[src/rtl/mid_unit_inverse_pkg.sv]
// Shared types for the mid_unit inverse pipeline: occupancy encoding of the
// two per-stage valid bits.
package mid_unit_inverse_pkg;

  // occupancy | meaning
  // EMPTY     | no stage holds data
  // TAIL      | only stage 2 holds data
  // HEAD      | only stage 1 holds data
  // FULL      | both stages hold data
  typedef enum logic [1:0] {
    OCC_EMPTY = 2'b00,
    OCC_TAIL  = 2'b01,
    OCC_HEAD  = 2'b10,
    OCC_FULL  = 2'b11
  } occ_t;

  function automatic occ_t occupancy(input logic v1, input logic v2);
    return occ_t'({v1, v2});
  endfunction

endpackage

[src/rtl/mid_unit_inverse_sub_stage.sv]
// One elastic registered subtract stage: d = a - b (mod 2^W), with the
// subtrahend forwarded so the next stage can subtract it again.
module sub_stage #(
  parameter int W = 8
) (
  input  logic         clk,
  input  logic         rst,
  input  logic         in_valid,
  output logic         in_ready,
  input  logic [W-1:0] a,
  input  logic [W-1:0] b,
  output logic [W-1:0] pass,
  output logic [W-1:0] d,
  output logic         out_valid,
  input  logic         out_ready
);

  assign in_ready = !out_valid || out_ready;

  // Data only loads with a valid beat, so idle X operands never enter.
  always_ff @(posedge clk) begin
    if (rst) begin
      out_valid <= 1'b0;
      pass      <= '0;
      d         <= '0;
    end else if (in_ready) begin
      out_valid <= in_valid;
      if (in_valid) begin
        pass <= b;
        d    <= a - b;
      end
    end
  end

endmodule

[src/rtl/mid_unit_inverse.sv]
// Recovers y = (z - 2*x) mod 2^W from mid_unit (x, z) pairs using two
// chained subtract stages, and counts completed output transfers.
module mid_unit_inverse
  import mid_unit_inverse_pkg::*;
#(
  parameter int W  = 8,
  parameter int CW = 16
) (
  input  logic          clk,
  input  logic          rst,
  input  logic          in_valid,
  output logic          in_ready,
  input  logic [W-1:0]  in_x,
  input  logic [W-1:0]  in_z,
  output logic          out_valid,
  input  logic          out_ready,
  output logic [W-1:0]  out_y,
  output logic          busy,
  output logic [CW-1:0] out_count
);

  logic         v1;
  logic         ready2;
  logic [W-1:0] x1;
  logic [W-1:0] t1;
  logic [W-1:0] unused_x2;
  occ_t         occ;

  sub_stage #(.W(W)) u_stage1 (
    .clk       (clk),
    .rst       (rst),
    .in_valid  (in_valid),
    .in_ready  (in_ready),
    .a         (in_z),
    .b         (in_x),
    .pass      (x1),
    .d         (t1),
    .out_valid (v1),
    .out_ready (ready2)
  );

  sub_stage #(.W(W)) u_stage2 (
    .clk       (clk),
    .rst       (rst),
    .in_valid  (v1),
    .in_ready  (ready2),
    .a         (t1),
    .b         (x1),
    .pass      (unused_x2),
    .d         (out_y),
    .out_valid (out_valid),
    .out_ready (out_ready)
  );

  assign occ  = occupancy(v1, out_valid);
  assign busy = (occ != OCC_EMPTY);

  always_ff @(posedge clk) begin
    if (rst) begin
      out_count <= '0;
    end else if (out_valid && out_ready) begin
      out_count <= out_count + 1'b1;
    end
  end

endmodule

[config.mk]
export PLATFORM = ihp-sg13g2
export DESIGN_NAME = mid_unit_inverse
export DESIGN_NICKNAME = d
export VERILOG_FILES = /design/src/rtl/mid_unit_inverse_pkg.sv /design/src/rtl/mid_unit_inverse_sub_stage.sv /design/src/rtl/mid_unit_inverse.sv
export SDC_FILE = /design/constraint.sdc
export NUM_CORES = 1
export LEC_CHECK = 0
export BUFFER_PORTS_ARGS = -buffer_cell sg13g2_buf_2
export CAP_MARGIN = 10
export CORE_MARGIN = 22
export CORE_UTILIZATION = 61
export DETAILED_ROUTE_END_ITERATION = 10
export GPL_TIMING_DRIVEN = 1
export PLACE_DENSITY_LB_ADDON = 0.08
export SYNTH_ARGS = -nofsm -noshare
export SYNTH_HDL_FRONTEND = slang
export SYNTH_SLANG_ARGS = --single-unit
export TNS_END_PERCENT = 5
[constraint.sdc]
create_clock -name clk -period 2.68 [get_ports clk]
set_input_delay 0 -clock clk [delete_from_list [all_inputs] [get_ports clk]]
set_output_delay 0 -clock clk [all_outputs]
set_load 0.05 [all_outputs]
==> results of run 1 <==
[cells in the mapped netlist, types with 4 or more instances]
cell type,n,area share (%)
and2_1,4,0.83
nor3_1,15,3.1
nand2_1,31,5.1
a21oi_1,30,6.2
o21ai_1,11,2.3
buf_1,9,1.5
nand3_1,8,1.7
dfrbpq_1,42,47
a21o_1,4,1.2
nand4_1,5,1.2
nand2b_1,17,3.5
inv_1,13,1.6
xor2_1,11,3.6
xnor2_1,22,7.3
nor2_1,41,6.8
nor2b_1,9,1.9
[area by class of cell]
cell class | count | area, um2 | area share [%]
Clock buffer | 9 | 131 | 2.40
Clock inverter | 6 | 32.7 | 0.600
Inverter | 13 | 70.8 | 1.30
Multi-Input combinational cell | 226 | 2190 | 40.2
Sequential cell | 42 | 2060 | 37.8
Tie cell | 42 | 305 | 5.60
Timing Repair Buffer | 66 | 662 | 12.2
[tightest hold or removal path, stage by stage]
cell and delay (ns):
buf_2 0.06, nand2b_1 0.04, a21oi_1 0.06, a21oi_1 0.05
nor2_1 0.03
[logic make-up after synthesis]
logic type / after synthesis
simple gates: 144
compound gates: 49
flops: 42
xor+xnor: 33
buf+inv: 22
other cells: 1
[sequential cells by signal (all words and copies together) (netlist names)]
signal / count
u_stage1.d: 8
u_stage1.out_valid: 1
out_count: 16
u_stage2.d: 8
u_stage1.pass: 8
u_stage2.out_valid: 1
[cells in the final DEF (no fill, tap or decap), types with 2 or more instances in the layout]
cell type,instances
buf_2,46
dlygate4sd3_1,11
buf_1,9
a221oi_1,3
or2_1,3
nand3b_1,2
a21oi_1,30
nand2_1,31
nand2b_1,17
nor4_1,3
xnor2_1,22
and3_1,2
and2_1,4
nand4_1,5
dfrbpq_1,42
nor2_1,41
tiehi,42
a21o_1,4
buf_4,9
nand3_1,8
xor2_1,11
o21ai_1,11
nor3_1,15
inv_1,19
nor2b_1,9
[report_power, final]
group          internal [W]  switching, W
clock network      0.000130      0.000148
logic             0.0000771      0.000103
registers          0.000880     0.0000153
total               0.00109      0.000266
[metal layers]
metal / part of all wire (%) / wire length (um) / vias to the layer above / GRT usage, %
Metal5: 0 / 0 / - / 0
Metal1: - / - / 1183 / -
Metal3: 42 / 3420 / 31 / 10.5
Metal2: 57 / 4630 / 945 / 19.2
Metal4: 1.5 / 122 / 0 / 0
[through the flow]
stage / hold slack (ns) / worst slack [ns] / instances
floorplan: 0.103 / 1.12 / 332
global placement: 0.181 / 1.19 / 378
detailed placement: 0.191 / 1.07 / 378
CTS: 0.0174 / 1.05 / 404
global route: 0.0196 / 0.895 / 404
finish: 0.0260 / 1.07 / 404
[path summary, 6_finish.rpt]
check                          start            end  cells past startpoint
setup / recovery  u_stage2.out_valid  out_count[15]                      6
hold / removal               in_z[0]  u_stage1.d[0]                      5
setup reg to reg  u_stage2.out_valid  out_count[15]                      6
hold reg to reg        u_stage2.d[2]  u_stage2.d[2]                      2
==> impl_metrics.csv, run 1 <==
group,metric,value,unit
die,start_util,62.4,%
run,maxCapViolCount,0,
clock_tree,cts_tree,"built",
min_path,worstHoldPathType,"in -> reg",
clock_tree,clkTransAtPathRegs,0.05,ns
timing,rsz0062_at_grt,"false",
detailed_routing,wl,8170,um
cells_and_area,drive_gt1_share,14.1,%
detailed_routing,post_drt_via_cell_ratio,5.34,
detailed_routing,antenna_left,0,
critical_path,critPathArrivalTime,1.71,ns
synth,synthXorXnorAreaFrac,10.9,%
run_status,status,"completed",
grt,grt_first_pass_wirelength,13100,um
synth,synth_mux_area_share,0,%
clock_tree,clock_sinks,42,
synth,ys_ff_latch,42,
critical_path,cp_data_required_time,2.78,ns
synth,synth-simple-area-share,28.0,%
detailed_routing,num_vias,2159,
placed_design,place.gp.congestion,0.506,
critical_path,cp_top_family,"simple AND/OR/NAND/NOR gates",
timing,max_slew.worst_pin.slew,0.360,ns
cells_and_area,postLayoutCoreUtil,77.5,%
synth,syn_area_per_cell,15.1,um2
die,die_h,129,um
critical_path,rrSetupSlack,1.07,ns
synth,synth_comb_area_leader,"simple AND/OR/NAND/NOR gates",
cells_and_area,fill_cells,316,
clock_tree,ctsResizeCount,0,
timing,slew_headroom,85.7,%
placed_design,placed_area,0.00510,mm2
critical_path,crit_path_top_delay_cell,"nand4_1",
grt,grtUsageTotal,7.14,%
clock_tree,htree_levels,3,
timing,layout_min_cycle_time,1.61,ns
power,ir_drop,1.54,mV
cells_and_area,final_nets,420,
timing,finalSetupTns,0,ns
critical_path,critical_path_class,"reg -> reg",
placed_design,hpwl,6380,um
placed_design,numPortBuffers,46,
critical_path,path_cells,"nand4_1 -> nor4_2 -> and3_2 -> nand3_1 -> or3_1 -> a21oi_1",
clock_tree,cts_root_buf,"buf_4",
die,tap_cells,0,
timing,finalClockSkew,0.00431,ns
detailed_routing,drt-pass1-iter-count,4,
synth,ys.flop_type,"dfrbpq_1",
die,rows,22,
die,pin_count,47,
synth,syn-cell-area,0.00439,mm2
clock_tree,hold_buffers,11,
die,fp.dieW,129,um
power,power_density,248,mW/mm2
timing,post-route-period-util,59.9,%
detailed_routing,wl_per_cell,20.2,um
timing,drv_fanout,0,
clock_tree,postCtsSetupRepairBufs,0,
die,dieArea,0.0166,mm2
synth,synth-compound-area-share,10.9,%
grt,overflow,0,
synth,synthCells,291,
clock_tree,clk_latency,0.23,ns
critical_path,cp-end-kind,"flip-flop",
power,leakage,127,nW
timing,clock.fmax,623,MHz
critical_path,critical-path-max-stage-delay,0.33,ns
timing,hold_violations,0,
clock_tree,cts_made_buffers,9,
die,core,0.00703,mm2
critical_path,start_kind,"flip-flop",
power,finalPower,0.00135,W
synth,synth-seq-area-share,46.9,%
detailed_routing,drc,0,
synth,ys_warn_count,1,
cells_and_area,area_delta_synth_final,24.1,%
detailed_routing,drtIter0Drc,108,
grt,antenna_found_initial,0,
cells_and_area,fin_area,0.00545,mm2
grt,grt_pass1_vias,2241,
clock_tree,cts_max_path_buffers,2,
timing,setup_violations,0,
cells_and_area,antenna_cells,0,
critical_path,crit_fanout,6,
synth,ys_types,27,
timing,maxSlewViolCount,0,
grt,grt_start_max_net_pins,9,
critical_path,path_buf_inv,0,
(Power assumes the default switching activity.)
==> run 2: changes to the inputs <==
- CORE_UTILIZATION: 61 -> 56
- clock period: 2.68 -> 1.5 ns (I/O delays scaled with it)
==> run 2 against run 1 <==
Net effect:
- sequential power up 79%
- via count down 2.5%
- core utilization shrank 6.7 points
- maximum frequency is 18% higher
- largest cell class unchanged
- clock skew is 0.00056 ns lower
- sequential share of layout area increased by 0.15 points
- count of clock-buffer cells in the layout stayed put
- power rose by 77%
- register-to-register slack got worse by 0.93 ns
- critical path type unchanged
==> impl_metrics.csv, run 2 (synthesized netlist as in run 1, its figures left out) <==
group,metric,value,unit
run_status,status,"completed",
placed_design,post-place-ws,0.111,ns
placed_design,numPortBuffers,46,
clock_tree,cts_max_path_buffers,2,
min_path,worstHoldPathType,"in -> reg",
critical_path,crit_path_start,"out_count[6]",
die,die_h,133,um
cells_and_area,layout_commonest_cell,"buf_2",
cells_and_area,final_cell_mix,"buf_2, tiehi, nor2_1",
clock_tree,htree_levels,3,
detailed_routing,num_vias,2106,
timing,holdWs,0.0190,ns
critical_path,critical_path_class,"reg -> reg",
timing,layout_min_cycle_time,1.36,ns
detailed_routing,wl,7460,um
detailed_routing,drt-pass1-iter-count,4,
detailed_routing,drc,0,
cells_and_area,area_delta_synth_final,23.9,%
critical_path,critPathArrivalTime,1.46,ns
critical_path,crit_fanout,5,
power,p_sw_share,19.1,%
cells_and_area,final_nets,420,
cells_and_area,antenna_cells,0,
grt,antenna_found_initial,0,
critical_path,cp_data_required_time,1.60,ns
cells_and_area,drive_gt1_share,15.6,%
detailed_routing,wl_per_cell,18.5,um
power,leakage,163,nW
timing,slew_headroom,89.2,%
min_path,hold_path.startpoint,"in_x[5]",
clock_tree,ctsResizeCount,0,
run,maxCapViolCount,0,
placed_design,hpwl,5770,um
cells_and_area,regMostFlops,"out_count",
critical_path,start_kind,"flip-flop",
clock_tree,clkTransAtPathRegs,0.04,ns
grt,gr-max-usage-layer,"Metal2",
clock_tree,clock_sinks,42,
grt,grtUsageTotal,5.97,%
die,pin_count,47,
timing,drv_fanout,0,
clock_tree,cts_made_buffers,9,
placed_design,place.gp.congestion,0.507,
timing,finalClockSkew,0.00375,ns
die,fp.dieW,133,um
power,pwr-share-seq,66.6,%
die,rows,23,
clock_tree,clk_latency,0.22,ns
detailed_routing,antenna_left,0,
power,internal_power,0.00194,W
cells_and_area,largest_reg_flops,16,
critical_path,reg2reg_depth,6,
power,pwr-share-comb,13.2,%
die,tap_cells,0,
min_path,timing.hold.worst_path_depth,3,
clock_tree,cts_tree,"built",
die,start_util,57.1,%
timing,hold_violations,0,
power,power_density,442,mW/mm2
critical_path,rrSetupSlack,0.14,ns
grt,grt_start_max_net_pins,9,
die,dieArea,0.0176,mm2
power,ir_drop,2.56,mV
clock_tree,postCtsSetupRepairBufs,0,
timing,post-route-period-util,90.3,%
detailed_routing,drtIter0Drc,106,
timing,rsz0062_at_grt,"true",
timing,clock.fmax,738,MHz
grt,grt_first_pass_wirelength,11800,um
clock_tree,cts_root_buf,"buf_4",
timing,setup_ws,0.145,ns
grt,metal3_usage,9.76,%
power,p_switching,0.000459,W
critical_path,r2r-end,"out_count[15]",
detailed_routing,post_drt_via_cell_ratio,5.21,
power,clkPwrFrac,20.2,%
critical_path,cp-end-kind,"flip-flop",
timing,setup_violations,0,
critical_path,r2r-start,"out_count[6]",
die,core,0.00768,mm2
timing,maxSlewViolCount,0,
min_path,whs_endpoint,"u_stage1.pass[5]",
grt,overflow,0,
grt,grtUsagemetal4,0,%
grt,use_metal2,14.7,%
grt,grt_pass1_vias,2124,
timing,max_slew.worst_pin.slew,0.272,ns
run 2: cell count changes in the layout (fill, tap and decap cells not counted), sizes merged:
cell | previous run | this run
buf | 64 | 66
dlygate4sd3 | 11 | 9
run 2: how the worst max path moves through the flow:
stage	to	slack, ns	cells past startpoint
2_1_floorplan	out_count[15]	0.05	6
3_3_place_gp	out_count[15]	0.16	6
5_1_grt	u_stage2.d[6]	-0.01	7
3_5_place_dp	out_count[15]	0.11	6
6_report	out_count[15]	0.14	6
4_1_cts	out_count[15]	0.09	6
run 2: final cells by class:
cell class	count	area (um2)
Clock buffer	9	131
Clock inverter	6	32.7
Fill cell	392	2240
Inverter	13	70.8
Multi-Input combinational cell	226	2190
Sequential cell	42	2060
Tie cell	42	305
Timing Repair Buffer	66	650
run 2: power by group through the flow:
stage,Sequential [W],Clock (W),Combinational (W)
2_1_floorplan,0.00164,0,0.000195
3_3_place_gp,0.00162,0,0.000295
3_5_place_dp,0.00162,0,0.000299
4_1_cts,0.00160,0.000505,0.000315
5_1_grt,0.00160,0.000546,0.000350
6_report,0.00160,0.000485,0.000316
run 2: worst max-delay path, stage by stage, from the launching register on:
cell      delay (ns)
dfrbpq_1        0.23
nand4_1         0.15
nor4_2          0.24
and3_2          0.23
nand3_1         0.15
or3_1           0.18
a21oi_1         0.07
run 2: routing by layer:
metal   vias to the layer above  wire (um)  share of wire (%)
Metal1                     1176          -                  -
Metal2                      884       3880                 52
Metal3                       46       3350                 45
Metal4                        0        225                3.0
Metal5                        -          0                  0
run 2: per-stage QoR:
step                      TNS (ns)  utilization (%)  instance area [um2]  power (W)  instances
after CTS                        0             70.8                 5440    0.00242        404
after detailed placement         0             66.8                 5130    0.00192        380
final                            0             70.8                 5440    0.00240        404
after floorplan                  0                -                 4690    0.00184        332
after global routing       -0.0134             70.8                 5440    0.00250        404
after global placement           0             66.8                 5130    0.00191        380
run 2: what timing repair did:
item,in CTS,in global routing
hold endpoints to repair,9,0
hold buffers,9,0
endpoints found under the setup margin,0,2
==> run 3: changes to the inputs <==
- CORE_UTILIZATION: 56 -> 50
==> run 3 against run 2 <==
Net effect:
- worst hold slack improved by 0.027 ns
- die area increased by 7.9%
- first-iteration DRC count decreased by 3.8%
- highest routed layer unchanged
- via count increased by 0.28%
- count of clock-buffer cells in the layout unchanged
- sequential power about the same
- clock power about the same
==> impl_metrics.csv, run 3 (synthesized netlist as in run 1, its figures left out) <==
group,metric,value,unit
timing,hold_violations,0,
placed_design,numPortBuffers,46,
critical_path,path_cells,"nand2b_1 -> or2_1 -> and2_2 -> buf_1 -> nand2_1 -> a21oi_1 -> dlygate4sd3_1",
timing,drv_fanout,0,
die,start_util,51.9,%
die,fp.dieW,138,um
critical_path,critPathArrivalTime,1.50,ns
timing,setup_ws,0.114,ns
cells_and_area,drive_gt1_share,15.2,%
timing,max_slew.worst_pin.slew,0.265,ns
detailed_routing,wl_metal2,3950,um
power,leakage,205,nW
grt,antenna_found_initial,0,
timing,layout_min_cycle_time,1.39,ns
die,pin_count,47,
cells_and_area,antenna_cells,0,
critical_path,critical_path_class,"reg -> reg",
cells_and_area,final_nets,423,
timing,post-route-period-util,92.4,%
min_path,worstHoldPathType,"in -> reg",
timing,slew_headroom,89.4,%
critical_path,crit_fanout,8,
die,dieArea,0.0190,mm2
clock_tree,cts_tree,"built",
placed_design,hpwl,6140,um
detailed_routing,drc,0,
detailed_routing,num_vias,2112,
die,core,0.00845,mm2
die,rows,24,
grt,overflow,0,
clock_tree,cts_max_path_buffers,2,
cells_and_area,regMostFlops,"out_count",
timing,clock.fmax,722,MHz
detailed_routing,antenna_left,0,
critical_path,crit_path_top_delay_cell,"dlygate4sd3_1",
cells_and_area,final_cell_mix,"buf_2, tiehi, nor2_1",
grt,grt_pass1_vias,2177,
clock_tree,clk_latency,0.22,ns
critical_path,start_kind,"flip-flop",
run,maxCapViolCount,0,
die,die_h,138,um
run_status,status,"completed",
cells_and_area,layout_commonest_cell,"buf_2",
power,ir_drop,5.34,mV
placed_design,place.gp.congestion,0.507,
clock_tree,cts_made_buffers,9,
clock_tree,clock_sinks,42,
timing,finalClockSkew,0.00379,ns
grt,grt_first_pass_wirelength,12400,um
grt,grtUsageTotal,5.73,%
detailed_routing,wl_metal3,3570,um
critical_path,cp_data_required_time,1.61,ns
cells_and_area,largest_reg_flops,16,
detailed_routing,post_drt_via_cell_ratio,5.19,
cells_and_area,postLayoutCoreUtil,64.7,%
detailed_routing,drt-pass1-iter-count,4,
grt,grt_start_max_net_pins,9,
placed_design,dp_cells,382,
detailed_routing,wl_per_cell,18.8,um
critical_path,cp-end-kind,"flip-flop",
timing,setup_violations,0,
timing,finalSetupTns,0,ns
detailed_routing,wl,7650,um
die,tap_cells,0,
detailed_routing,drtIter0Drc,102,
detailed_routing,wl_metal4,136,um
placed_design,post-place-ws,0.0946,ns
cells_and_area,area_delta_synth_final,24.6,%
timing,maxSlewViolCount,0,
clock_tree,clkTransAtPathRegs,0.05,ns
critical_path,critical-path-max-stage-delay,0.37,ns
clock_tree,htree_levels,3,
cells_and_area,final_cells,407,
clock_tree,cts_root_buf,"buf_4",
power,power_density,439,mW/mm2
clock_tree,postCtsSetupRepairBufs,0,
timing,holdWs,0.0461,ns
run 3: cell count changes in the layout (fill, tap and decap cells not counted), sizes merged:
cell         delta
buf             +2
dlygate4sd3     +1
run 3: path summary, 6_finish.rpt:
path | start | endpoint | slack [ns] | cells after the start
setup / recovery | u_stage2.out_valid | u_stage1.pass[6] | 0.11 | 7
hold / removal | in_z[0] | u_stage1.d[0] | 0.05 | 5
setup reg to reg | u_stage2.out_valid | u_stage1.pass[6] | 0.11 | 7
hold reg to reg | u_stage2.d[4] | u_stage2.d[4] | 0.30 | 2
run 3: final cells by class:
class,instances,area [um2]
clock buffers,9,131
fillers,464,2980
flip-flops and latches,42,2060
tie cells,42,305
clock inverters,6,32.7
inverters,13,70.8
multi-input cells,226,2190
repair buffers,69,675
run 3: timing repair:
item,4_1_cts,5_1_grt
hold endpoints to repair,11,0
gates resized for setup,0,2
setup endpoints to repair,0,2
hold buffers,10,0
run 3: worst max-delay path, delay by kind of cell (launching register included):
family | cells | cell delay (ns)
buf+inv | 2 | 0.50
simple gates | 4 | 0.49
flops | 1 | 0.21
compound gates | 1 | 0.07
run 3: power breakdown:
part / switching, W / internal (W)
Sequential: 0.0000263 / 0.00157
Combinational: 0.000182 / 0.000138
Clock: 0.000250 / 0.000232
Total: 0.000459 / 0.00194
run 3: routing by layer:
metal   vias to the layer above  global-route usage, %  part of all wire, %
Metal3                       18                   9.60                   47
Metal1                     1192                      -                    -
Metal2                      902                   13.8                   52
Metal4                        0                      0                  1.8
Metal5                        -                      0                    0
run 3: per-stage QoR:
stage / area, um2 / total power, W
after floorplan: 4690 / 0.00184
after global placement: 5140 / 0.00191
after detailed placement: 5140 / 0.00192
after CTS: 5460 / 0.00242
after global routing: 5470 / 0.00250
final: 5470 / 0.00240
